==> config.mk <==
export PLATFORM = asap7
export DESIGN_NAME = uart_rx_flat
export DESIGN_NICKNAME = d
export VERILOG_FILES = /design/src/rtl/uart_pkg.sv /design/src/rtl/uart_rx_if.sv /design/src/rtl/uart_sync.sv /design/src/rtl/uart_rx.sv /design/src/flat_wrapper.sv
export SDC_FILE = /design/constraint.sdc
export NUM_CORES = 1
export LEC_CHECK = 0
export BUFFER_PORTS_ARGS = -buffer_cell BUFx3_ASAP7_75t_R
export CORE_ASPECT_RATIO = 1.1
export CORE_MARGIN = 3
export CORE_UTILIZATION = 58
export CORNER = WC
export DETAILED_ROUTE_END_ITERATION = 16
export PLACE_DENSITY = 0.79
export SLEW_MARGIN = 10
export SYNTH_ARGS = -nofsm -noshare
export SYNTH_HDL_FRONTEND = slang
export SYNTH_SLANG_ARGS = --single-unit
==> constraint.sdc <==
# times in ps, capacitances in fF
create_clock -name clk -period 507 [get_ports clk]
set_clock_uncertainty 15 [all_clocks]
set_input_delay 50.7 -clock clk [delete_from_list [all_inputs] [get_ports clk]]
set_output_delay 50.7 -clock clk [all_outputs]
set_load 0.5 [all_outputs]
==> src/rtl/uart_pkg.sv <==
// Shared UART definitions: frame shape, one-hot receiver/transmitter states and baud arithmetic.
package uart_pkg;

    localparam int DATA_BITS = 8;

    typedef enum logic [3:0] {
        ST_IDLE  = 4'b0001,
        ST_START = 4'b0010,
        ST_DATA  = 4'b0100,
        ST_STOP  = 4'b1000
    } uart_state_e;

    function automatic int baud_width(input int clock_speed, input int baud_rate);
        return clock_speed / baud_rate;
    endfunction

endpackage

==> src/rtl/uart_rx_if.sv <==
// Byte-side and line-side signals of the UART receiver, bundled for the consumer connection.
interface uart_rx_if;
    import uart_pkg::*;

    logic                 rx;
    logic [DATA_BITS-1:0] rx_data;
    logic                 rx_valid;
    logic                 frame_err;
    logic                 rx_busy;

    // master drives the line and consumes bytes; slave is the receiver itself
    modport master (
        output rx,
        input  rx_data, rx_valid, frame_err, rx_busy
    );

    modport slave (
        input  rx,
        output rx_data, rx_valid, frame_err, rx_busy
    );
endinterface

==> src/rtl/uart_sync.sv <==
// Two-flop synchroniser for the async rx line plus a one-clock-delayed copy for falling-edge detection.
module uart_sync (
    input  logic clk,
    input  logic rst_n,
    input  logic rx,
    output logic rx_s,
    output logic fall
);
    logic meta_q, meta_d;
    logic rx_s_q, rx_s_d;
    logic rx_dly_q, rx_dly_d;

    always_comb begin
        meta_d   = rx;
        rx_s_d   = meta_q;
        rx_dly_d = rx_s_q;
    end

    // Reset to the idle line level so leaving reset never looks like a start edge.
    always_ff @(posedge clk) begin
        if (!rst_n) begin
            meta_q   <= 1'b1;
            rx_s_q   <= 1'b1;
            rx_dly_q <= 1'b1;
        end else begin
            meta_q   <= meta_d;
            rx_s_q   <= rx_s_d;
            rx_dly_q <= rx_dly_d;
        end
    end

    assign rx_s = rx_s_q;
    assign fall = rx_dly_q & ~rx_s_q;
endmodule

==> src/rtl/uart_rx.sv <==
// UART receiver: 1 start, 8 data bits LSB-first, 1 stop; mid-bit sampling, byte and error strobes.
module uart_rx
    import uart_pkg::*;
#(
    parameter int BAUD_RATE      = 115_200,
    parameter int CLOCK_SPEED    = 50_000_000,
    parameter bit INVERT_PAYLOAD = 1'b1
) (
    input logic      clk,
    input logic      rst_n,
    uart_rx_if.slave bus
);
    localparam int BAUD_WIDTH = baud_width(CLOCK_SPEED, BAUD_RATE);
    localparam int HALF_WIDTH = BAUD_WIDTH / 2;
    localparam int CNT_W      = $clog2(BAUD_WIDTH);
    localparam int IDX_W      = $clog2(DATA_BITS);

    localparam logic [CNT_W-1:0] HALF_LAST = CNT_W'(HALF_WIDTH - 1);
    localparam logic [CNT_W-1:0] BAUD_LAST = CNT_W'(BAUD_WIDTH - 1);
    localparam logic [IDX_W-1:0] IDX_LAST  = IDX_W'(DATA_BITS - 1);

    logic rx_s;
    logic fall;

    uart_sync u_sync (
        .clk   (clk),
        .rst_n (rst_n),
        .rx    (bus.rx),
        .rx_s  (rx_s),
        .fall  (fall)
    );

    uart_state_e          state_q, state_d;
    logic [CNT_W-1:0]     cnt_q, cnt_d;
    logic [IDX_W-1:0]     idx_q, idx_d;
    logic [DATA_BITS-1:0] shift_q, shift_d;
    logic [DATA_BITS-1:0] data_q, data_d;
    logic                 valid_q, valid_d;
    logic                 ferr_q, ferr_d;
    logic                 busy_q, busy_d;

    always_comb begin
        state_d = state_q;
        cnt_d   = cnt_q + CNT_W'(1);
        idx_d   = idx_q;
        shift_d = shift_q;
        data_d  = data_q;
        valid_d = 1'b0;
        ferr_d  = 1'b0;

        case (state_q)
            ST_IDLE: begin
                cnt_d = '0;
                if (fall) state_d = ST_START;
            end
            ST_START: begin
                // A start bit that is high again at its middle was only a glitch.
                if (cnt_q == HALF_LAST) begin
                    cnt_d   = '0;
                    idx_d   = '0;
                    state_d = rx_s ? ST_IDLE : ST_DATA;
                end
            end
            ST_DATA: begin
                if (cnt_q == BAUD_LAST) begin
                    cnt_d   = '0;
                    shift_d = {rx_s, shift_q[DATA_BITS-1:1]};
                    idx_d   = idx_q + IDX_W'(1);
                    if (idx_q == IDX_LAST) state_d = ST_STOP;
                end
            end
            ST_STOP: begin
                // Returning to IDLE at mid stop bit leaves half a bit to catch the next start edge.
                if (cnt_q == BAUD_LAST) begin
                    cnt_d   = '0;
                    state_d = ST_IDLE;
                    if (rx_s) begin
                        valid_d = 1'b1;
                        data_d  = INVERT_PAYLOAD ? ~shift_q : shift_q;
                    end else begin
                        ferr_d = 1'b1;
                    end
                end
            end
            default: begin
                cnt_d   = '0;
                state_d = ST_IDLE;
            end
        endcase

        busy_d = (state_d != ST_IDLE);
    end

    always_ff @(posedge clk) begin
        if (!rst_n) begin
            state_q <= ST_IDLE;
            cnt_q   <= '0;
            idx_q   <= '0;
            shift_q <= '0;
            data_q  <= '0;
            valid_q <= 1'b0;
            ferr_q  <= 1'b0;
            busy_q  <= 1'b0;
        end else begin
            state_q <= state_d;
            cnt_q   <= cnt_d;
            idx_q   <= idx_d;
            shift_q <= shift_d;
            data_q  <= data_d;
            valid_q <= valid_d;
            ferr_q  <= ferr_d;
            busy_q  <= busy_d;
        end
    end

    assign bus.rx_data   = data_q;
    assign bus.rx_valid  = valid_q;
    assign bus.frame_err = ferr_q;
    assign bus.rx_busy   = busy_q;
endmodule

==> src/flat_wrapper.sv <==
// flat-port wrapper written by rule: the top's interface ports become plain ports
module uart_rx_flat import uart_pkg::*;
#(
    parameter int BAUD_RATE      = 115_200,
    parameter int CLOCK_SPEED    = 50_000_000,
    parameter bit INVERT_PAYLOAD = 1'b1
)
  (clk, rst_n, bus_rx, bus_rx_data, bus_rx_valid, bus_frame_err, bus_rx_busy);
  uart_rx_if bus_i ();
  input logic clk;
  input logic rst_n;
  input wire logic [$bits(bus_i.rx)-1:0] bus_rx;
  output wire logic [$bits(bus_i.rx_data)-1:0] bus_rx_data;
  output wire logic [$bits(bus_i.rx_valid)-1:0] bus_rx_valid;
  output wire logic [$bits(bus_i.frame_err)-1:0] bus_frame_err;
  output wire logic [$bits(bus_i.rx_busy)-1:0] bus_rx_busy;
  assign bus_i.rx = bus_rx;
  assign bus_rx_data = bus_i.rx_data;
  assign bus_rx_valid = bus_i.rx_valid;
  assign bus_frame_err = bus_i.frame_err;
  assign bus_rx_busy = bus_i.rx_busy;
  uart_rx #(.BAUD_RATE(BAUD_RATE), .CLOCK_SPEED(CLOCK_SPEED), .INVERT_PAYLOAD(INVERT_PAYLOAD)) u_core (.clk(clk), .rst_n(rst_n), .bus(bus_i));
endmodule
==> run_results.csv, run 1 <==
group,metric,value,unit
outcome,status,"completed",
route,dr.pass1.iters,3,
sta,fin_crit_sh,90.55,%
place,hpwlAfterDp,295.1,µm
route,drt_iter0_markers,37,
job,maxCapViolations,0,
floorplan,std_cell_rows,25,
worst_setup_path,crit_path_max_incr_delay,116,ps
sta,slew_viol_final,0,
cells_and_area,final_cell_mix,"DFFHQNx1, INVx1, NAND2x1",
clock_tree,path_clk_slew,52,ps
place,gp_congestion,0.4809,
clock_tree,htreeDepth,2,
cells_and_area,seqCellArea,11.08,µm²
floorplan,coreArea,43.38,µm²
hold_path,hp-class,"input pin to flop",
place,io_buffers,13,
floorplan,fp.dieH,13.11,µm
worst_setup_path,endpoint_kind,"flop",
sta,worst_slew_margin_rel,36.53,%
sta,holdWs,24.77,ps
floorplan,ioPinCount,14,
worst_setup_path,r2r_start,"u_core.cnt_q[1]",
sta,worst_slew_pin_slew,203.1,ps
clock_tree,cts_root_buf,"BUFx2",
clock_tree,cts_made_buffers,5,
worst_setup_path,cp-start-kind,"flop",
cells_and_area,diodes,0,
clock_tree,cts.path.max_buffers,2,
worst_setup_path,critPathArrivalTime,499,ps
sta,fin_crit,459.1,ps
worst_setup_path,path_cells,"NAND2x1, OR5x1, OR3x1, NAND2x1, OA211x2",
route,wl_m3,201,µm
cells_and_area,multi_input_area,11.24,µm²
route,vias,1591,
worst_setup_path,slowest_stage,"DFFHQNx1",
power,vdd.ir_drop.worst,895.9,µV
global_routing,track_usage,3.011,%
synth,synth-main-ff-cell,"DFFHQNx1",
worst_setup_path,rrSetupSlack,48,ps
worst_setup_path,crit_fanout,17,
sta,setup_viol,0,
synth,syn_area_per_cell,0.1277,µm²
route,ant_nets,0,
synth,mappedNetlistNets,212,
global_routing,gr-total-overflow,0,
floorplan,die_area,163.5,µm²
global_routing,grt_pass1_wl,652,µm
global_routing,first_global_vias,1574,
synth,ys_types,24,
cells_and_area,syn2layout_area_growth,2.461,%
clock_tree,cts_tree,"built",
cells_and_area,utilization,63.03,%
global_routing,grt_max_degree,30,
worst_setup_path,crit_start,"u_core.cnt_q[1]",
worst_setup_path,reg2reg_depth,5,
power,power_density,3859,nW/µm²
route,drc,0,
route,wl_m2,146,µm
power,p_leak,371.9,nW
synth,yosysWarnings,1,
route,wl_m4,30,µm
worst_setup_path,worstPathRequired,547,ps
sta,final.setup.tns,0,ps
worst_setup_path,critPathKind,"flop to flop",
synth,ys_ff_latch,38,
clock_tree,clk_latency,78,ps
worst_setup_path,critPathCapture,"u_core.shift_q[5]",
clock_tree,post_cts_resized,0,
synth,yosysSeqAreaShare,41.53,%
sta,hold_viol,0,
worst_setup_path,crit_top_cell,"NAND2x1",
clock_tree,clock_sinks,38,
floorplan,start_util,61.51,%
floorplan,die_w,12.47,µm
route,finalWirelength,388,µm
sta,clock.fmax,2178,MHz
worst_setup_path,rr_endpoint,"u_core.shift_q[5]",
route,via_per_inst,6.096,
sta,rsz0062_at_grt,"false",
synth,syn_area,26.68,µm²
cells_and_area,fill_cells,218,
synth,synthCells,209,
synth,async_flop_share,0,%
route,routedWlPerCell,1.487,µm
cells_and_area,mostFrequentLayoutCell,"DFFHQNx1",
cells_and_area,nets,213,
cells_and_area,layout-drive-gt1-share,32.23,%
## worst max-delay path: cells and delay by family, from the launching register on
kind | cells | cell delay (ps)
compound gates | 1 | 45
simple gates | 4 | 259
flops | 1 | 116
## worst min path at each step
stage                    startpoint                endpoint  cells after the start
2_1_floorplan                bus_rx    u_core.u_sync.meta_q                      2
3_3_place_gp   u_core.u_sync.meta_q      u_core.u_sync.rx_s                      1
3_5_place_dp   u_core.u_sync.meta_q      u_core.u_sync.rx_s                      1
4_1_cts                       rst_n      u_core.u_sync.rx_s                      3
5_1_grt                       rst_n  u_core.u_sync.rx_dly_q                      3
6_report                      rst_n      u_core.u_sync.rx_s                      3
## layer usage
layer | vias up | track usage [%] | part of all wire [%]
M7 | - | 0 | 0
M6 | 0 | 0 | 0
M5 | 0 | 1.155 | 2.3
M4 | 15 | 1.312 | 7.7
M3 | 61 | 6.270 | 52
M2 | 843 | 5.808 | 38
M1 | 672 | - | -
## synthesized netlist by cell type (4+ instances only)
cell | n | area [µm²]
OA21x2 | 10 | 1.021
OA211x2 | 17 | 1.983
OR2x2 | 4 | 0.3499
INVx1 | 32 | 1.400
NOR2x1 | 7 | 0.6124
NAND2x1 | 29 | 2.537
OR3x1 | 8 | 0.6998
BUFx6f | 9 | 1.312
BUFx2 | 9 | 0.6561
AND3x1 | 10 | 0.8748
AND2x2 | 7 | 0.6124
AND4x1 | 8 | 0.8165
BUFx3 | 4 | 0.3499
DFFHQNx1 | 38 | 11.08
## power breakdown
| part | internal [mW] | switching (mW) | leakage, nW | total, mW |
|---|---|---|---|---|
| clock | 0.0115 | 0.0213 | 7.66 | 0.0328 |
| sequential | 0.0696 | 0.000423 | 98.5 | 0.0702 |
| combinational | 0.00106 | 0.00124 | 266 | 0.00256 |
| total | 0.0822 | 0.0229 | 372 | 0.106 |
## per-stage QoR
step	setup slack (ps)	std cells	instance area [µm²]	power [mW]
2_1_floorplan	59.62	209	26.68	0.07519
3_3_place_gp	65.70	249	26.46	0.07534
3_5_place_dp	55.72	249	26.46	0.07539
4_1_cts	49.00	261	27.34	0.1060
5_1_grt	35.62	261	27.34	0.1084
6_report	47.93	261	27.34	0.1055
## sequential cells by signal, summed over array words and instances, names as in the netlist
name / count
u_core.u_sync.meta_q: 1
u_core.cnt_q: 9
u_core.bus.rx_busy: 1
u_core.bus.frame_err: 1
u_core.state_q: 4
u_core.idx_q: 3
u_core.u_sync.rx_dly_q: 1
u_core.bus.rx_data: 8
u_core.bus.rx_valid: 1
u_core.shift_q: 8
u_core.u_sync.rx_s: 1
## logic make-up after synthesis
logic type / count (synthesis) / share of synthesized area, %
AOI/OAI and AO/OA: 32 / 13.44
xor gates and xnor gates: 3 / 1.803
buffers and inverters: 57 / 16.34
DFF: 38 / 41.53
and+or+nand+nor: 79 / 26.89
## timing repair
action	in CTS	in global routing
setup buffers	0	0
hold buffers	4	0
endpoints found under the hold margin	2	0
endpoints found under the setup margin	0	0
## area by class of cell
cell class                 instances  share of cell area [%]
clock buffer                       7                   1.867
clock inverter                     1                  0.2667
inverter                          32                   5.120
multi-input combinational        114                   41.12
sequential                        38                   40.53
tap                               50                   5.333
timing repair buffer              19                   5.760
Note: power is estimated with default switching activity, not from simulation.
==> run 2, diff against run 1 <==
SYNTH_HIERARCHICAL = 1   (was unset)
SYNTH_MINIMUM_KEEP_SIZE = 0   (was unset)
==> run_results.csv, run 2 <==
group,metric,value,unit
floorplan,fp.dieH,13.42,µm
job,maxCapViolations,0,
synth,synthSimpleGateAreaFrac,22.07,%
clock_tree,cts.path.max_buffers,2,
worst_setup_path,path_delay_family,"simple AND/OR/NAND/NOR gates",
worst_setup_path,critPathArrivalTime,470,ps
synth,synth-main-ff-cell,"DFFHQNx1",
place,hpwlAfterDp,369.3,µm
floorplan,std_cell_rows,26,
outcome,status,"completed",
clock_tree,htreeDepth,2,
synth,synthCells,211,
power,vdd.ir_drop.worst,1156,µV
synth,synth_fa_ha_area_share,0,%
worst_setup_path,worstPathRequired,547,ps
sta,fin_crit_sh,84.70,%
global_routing,first_global_vias,1708,
cells_and_area,layout-drive-gt1-share,33.49,%
synth,async_flop_share,0,%
floorplan,ioPinCount,14,
synth,ys_types,29,
cells_and_area,syn2layout_area_growth,3.367,%
worst_setup_path,path_cells,"INVx1, AND4x1, AND4x1, OA211x2",
route,drc,0,
route,vias,1944,
worst_setup_path,path_depth,4,
sta,worst_slew_pin_slew,162.1,ps
synth,mappedNetlistNets,214,
power,power_density,3558,nW/µm²
route,ant_nets,0,
route,dr.pass1.iters,2,
synth,synth.top_cell.area_share,38.21,%
route,finalWirelength,498,µm
cells_and_area,final_cells,261,
global_routing,grt_max_degree,36,
global_routing,grt_pass1_wl,815,µm
worst_setup_path,critPathKind,"flop to flop",
worst_setup_path,endpoint_kind,"flop",
synth,syn_area_per_cell,0.1374,µm²
route,routedWlPerCell,1.908,µm
worst_setup_path,reg2reg_depth,4,
worst_setup_path,cp-start-kind,"flop",
global_routing,gr-total-overflow,0,
sta,final.setup.tns,0,ps
synth,post_synth_xor_area_fraction,3.871,%
clock_tree,path_clk_slew,51,ps
place,dp_worst_setup_slack,87.87,ps
floorplan,coreArea,47.01,µm²
floorplan,die_area,170.9,µm²
clock_tree,cts_made_buffers,5,
synth,syn_area,29.00,µm²
floorplan,die_w,12.74,µm
synth,yosysWarnings,34,
synth,synth.area.top_cells,"DFFHQNx1, OA211x2, AND4x1",
cells_and_area,mostFrequentLayoutCell,"DFFHQNx1",
sta,worst_slew_margin_rel,49.34,%
worst_setup_path,crit_top_cell,"AND4x1",
sta,hold_viol,0,
place,io_buffers,13,
clock_tree,clk_latency,78,ps
cells_and_area,diodes,0,
floorplan,start_util,61.69,%
global_routing,track_usage,3.548,%
place,gp_congestion,0.5249,
synth,yosysTopAreaCell,"DFFHQNx1",
sta,slew_viol_final,0,
clock_tree,cts_tree,"built",
synth,yosysSeqAreaShare,38.21,%
place,dp_cells,251,
synth,yosys-top-cells-count,"DFFHQNx1, INVx1, BUFx2",
worst_setup_path,slowest_stage,"DFFHQNx1",
cells_and_area,largest_reg_flops,9,
synth,synth_comb_area_leader,"simple AND/OR/NAND/NOR gates",
worst_setup_path,crit_path_max_incr_delay,117,ps
cells_and_area,final_cell_mix,"DFFHQNx1, INVx1, OA211x2",
sta,fin_crit,429.5,ps
hold_path,whs_path_depth,2,
synth,synth.most_common_cell,"DFFHQNx1",
synth,ys_ff_latch,38,
cells_and_area,largest-register,"u_core/cnt_q",
sta,clock.fmax,2329,MHz
clock_tree,clock_sinks,38,
hold_path,hp-class,"input pin to flop",
sta,setup_viol,0,
synth,synth_compound_area_share,21.77,%
clock_tree,cts_root_buf,"BUFx2",
worst_setup_path,critPathBufInv,1,
cells_and_area,nets,211,
sta,rsz0062_at_grt,"false",
worst_setup_path,crit_fanout,9,
route,via_per_inst,7.448,
power,p_leak,371.8,nW
route,drt_iter0_markers,86,
sta,postLayoutSetupSlackWorst,77.55,ps
run 2: changes by cell type in the layout (fill, tap and decap cells not counted), moves of 4 or more:
cell / change
OR5x1: +9
AND3x1: -7
NOR2x1: -4
NAND2x1: -22
XNOR2x2: +4
OR2x2: -4
INVx1: -4
OA21x2: -4
AND4x1: +8
AOI211x1: +8
run 2: worst reg2reg max path: cells and delay by family (launching register included):
kind	cells	stage delay, ps
AND/OR/NAND/NOR	2	178
AO/OA/AOI/OAI	1	58
buffers and inverters	1	41
flip-flops	1	117
run 2: layout make-up:
class,count,area [µm²]
flip-flops and latches,38,11.08
clock buffers,7,0.5103
well taps,52,1.516
repair buffers,20,1.648
fillers,236,17.03
inverters,29,1.312
clock inverters,1,0.07290
multi-input cells,114,13.84
run 2: final timing paths:
| path | start | endpoint | slack (ps) |
|---|---|---|---|
| setup / recovery | u_core/cnt_q[0] | u_core/bus.rx_data[5] | 78 |
| setup reg to reg | u_core/cnt_q[0] | u_core/bus.rx_data[5] | 78 |
| hold reg to reg | u_core/u_sync/meta_q | u_core/u_sync/rx_s | 55 |
| hold / removal | rst_n | u_core/u_sync/rx_s | 8 |
run 2: routing by layer:
metal	GRT usage [%]	vias to the layer above	wire [µm]
M1	-	754	-
M2	8.087	1040	191
M3	7.110	136	254
M4	1.087	14	44
M5	0.7778	0	8
M6	0	0	0
M7	0	-	0
run 2: where the power goes:
part           total [mW]  switching [mW]  leakage (nW)  internal, mW
logic             0.00342         0.00209           266       0.00106
clock network      0.0332          0.0216          7.66        0.0115
registers          0.0701        0.000353          98.5        0.0696
run 2: cells by family (layout without fill, tap and decap cells):
kind of cell	after synthesis	count (layout)
AND/OR/NAND/NOR	62	62
XOR/XNOR	7	7
AO/OA/AOI/OAI	45	45
flip-flops	38	38
buffers and inverters	59	57
run 2: metrics by stage:
step	power, mW	utilization [%]	hold slack (ps)	cell area, µm²
global placement	0.07629	62.22	54.27	29.25
floorplan	0.07588	-	27.47	29.00
detailed placement	0.07636	62.22	53.66	29.25
finish	0.1066	63.77	7.710	29.98
global route	0.1095	63.77	7.080	29.98
CTS	0.1071	63.77	6.185	29.98
run 2: repair_timing:
action	4_1_cts	5_1_grt
endpoints found under the hold margin	1	0
setup buffers	0	0
hold buffers	2	0
resized for setup	0	0
==> run 3, diff against run 2 <==
CORE_UTILIZATION = 54   (was 58)
PLACE_DENSITY = 0.77   (was 0.79)
clock period = 390 ps   (was 507 ps; I/O delays follow)
==> run_results.csv, run 3 (synthesis gave the netlist of run 2 again) <==
group,metric,value,unit
route,drt_iter0_markers,87,
sta,hold_viol,0,
clock_tree,cts_made_buffers,5,
route,vias,1985,
worst_setup_path,crit_fanout,9,
power,vdd.ir_drop.worst,1014,µV
floorplan,fp.dieH,13.69,µm
floorplan,coreArea,50.39,µm²
worst_setup_path,cp-start-kind,"flop",
clock_tree,htreeDepth,2,
cells_and_area,nets,233,
place,gp_congestion,0.5202,
route,dr.pass1.iters,4,
place,dp_worst_setup_slack,5.836,ps
global_routing,gr-total-overflow,0,
cells_and_area,largest-register,"u_core/cnt_q",
worst_setup_path,critPathKind,"flop to flop",
cells_and_area,largest_reg_flops,9,
hold_path,hp-class,"input pin to flop",
floorplan,die_area,177.7,µm²
worst_setup_path,endpoint_kind,"flop",
floorplan,start_util,57.55,%
route,top_layer_used,"M5",
floorplan,ioPinCount,14,
worst_setup_path,path_cells,"INVx1, OR5x1, OR5x1, BUFx6f, AOI211x1",
sta,worst_slew_margin_rel,49.84,%
worst_setup_path,rrSetupSlack,2,ps
floorplan,die_w,12.99,µm
route,ant_nets,0,
cells_and_area,utilization,63.14,%
route,wl_m4,36,µm
place,io_buffers,13,
global_routing,track_usage,3.492,%
route,routedWlPerCell,1.841,µm
route,finalWirelength,521,µm
global_routing,first_global_vias,1856,
sta,slew_viol_final,0,
sta,fin_crit_sh,99.53,%
place,hpwlAfterDp,377.9,µm
worst_setup_path,slowest_stage,"DFFHQNx1",
floorplan,std_cell_rows,27,
power,fin_total_pwr,136.5,µW
outcome,status,"completed",
sta,worst_slew_pin_slew,160.5,ps
power,p_leak,421.6,nW
worst_setup_path,crit_path_max_incr_delay,95,ps
worst_setup_path,crit_top_cell,"OR5x1",
clock_tree,cts_tree,"built",
cells_and_area,syn2layout_area_growth,9.702,%
global_routing,grt_pass1_wl,839,µm
power,power_density,4291,nW/µm²
route,drc,0,
worst_setup_path,critPathArrivalTime,422,ps
sta,rsz0062_at_grt,"true",
clock_tree,cts.path.max_buffers,2,
route,via_per_inst,7.014,
worst_setup_path,path_delay_family,"simple AND/OR/NAND/NOR gates",
sta,postLayoutSetupSlackWorst,1.833,ps
clock_tree,path_clk_slew,49,ps
sta,fin_crit,388.2,ps
cells_and_area,mostFrequentLayoutCell,"DFFHQNx1",
route,wl_m2,201,µm
global_routing,grt_max_degree,26,
worst_setup_path,worstPathRequired,424,ps
route,wl_m3,273,µm
cells_and_area,layout-drive-gt1-share,40.61,%
clock_tree,clk_latency,76,ps
sta,clock.fmax,2576,MHz
sta,setup_viol,0,
clock_tree,clock_sinks,38,
cells_and_area,final_cell_mix,"DFFHQNx1, BUFx2, INVx1",
job,maxCapViolations,0,
cells_and_area,diodes,0,
worst_setup_path,critPathBufInv,2,
clock_tree,cts_root_buf,"BUFx2",
[run 3: cell types whose count changed in the layout (fill, tap and decap cells not counted)]
| cell | before | now |
|---|---|---|
| BUFx2 | 14 | 30 |
| AND4x1 | 16 | 13 |
| AND4x2 | 0 | 3 |
| BUFx6f | 0 | 3 |
| BUFx3 | 13 | 14 |
| BUFx4f | 0 | 1 |
| INVx3 | 1 | 0 |
[run 3: cell type report]
type | count | area, µm²
timing repair buffer | 42 | 3.485
sequential | 38 | 11.08
inverter | 29 | 1.312
multi-input combinational | 114 | 13.88
tap | 54 | 1.575
clock buffer | 6 | 0.4811
fill | 242 | 18.57
[run 3: stage by stage]
step	hold WS [ps]	instance area [µm²]	TNS (ps)	cells
after floorplan	15.77	29.17	-150.9	211
after global placement	51.81	30.73	0	269
after detailed placement	52.86	30.73	0	269
after CTS	15.27	31.51	0	279
after global routing	11.62	31.81	-80.67	283
final	16.18	31.81	0	283
[run 3: where the power goes]
group	switching (mW)	leakage, nW	internal (mW)
combinational	0.00285	316	0.00158
clock	0.0267	6.60	0.0139
sequential	0.000447	98.5	0.0905
[run 3: path summary, 6_finish.rpt]
| check | start | endpoint | cells past startpoint |
|---|---|---|---|
| setup / recovery | u_core/cnt_q[6] | u_core/shift_q[6] | 5 |
| setup reg to reg | u_core/cnt_q[6] | u_core/shift_q[6] | 5 |
| hold / removal | bus_rx | u_core/u_sync/meta_q | 5 |
| hold reg to reg | u_core/u_sync/meta_q | u_core/u_sync/rx_s | 1 |
[run 3: per-layer routing]
metal / global-route usage [%] / vias to the layer above
M1: - / 796
M2: 7.594 / 1073
M3: 7.206 / 102
M4: 1.084 / 14
M5: 0.9057 / 0
M6: 0 / 0
M7: 0 / -
[run 3: worst min-delay path: cells and delay by family]
kind | cells | cell delay, ps
and+or+nand+nor | 1 | 10
buffers and inverters | 4 | 85
[run 3: timing repair]
| action | in CTS | in global routing |
|---|---|---|
| gates cloned | 0 | 0 |
| hold buffers | 3 | 0 |
| endpoints found under the hold margin | 5 | 0 |
| endpoints found under the setup margin | 17 | 19 |
| setup buffers | 1 | 4 |
| pin swaps | 0 | 6 |
| resized for setup | 0 | 1 |
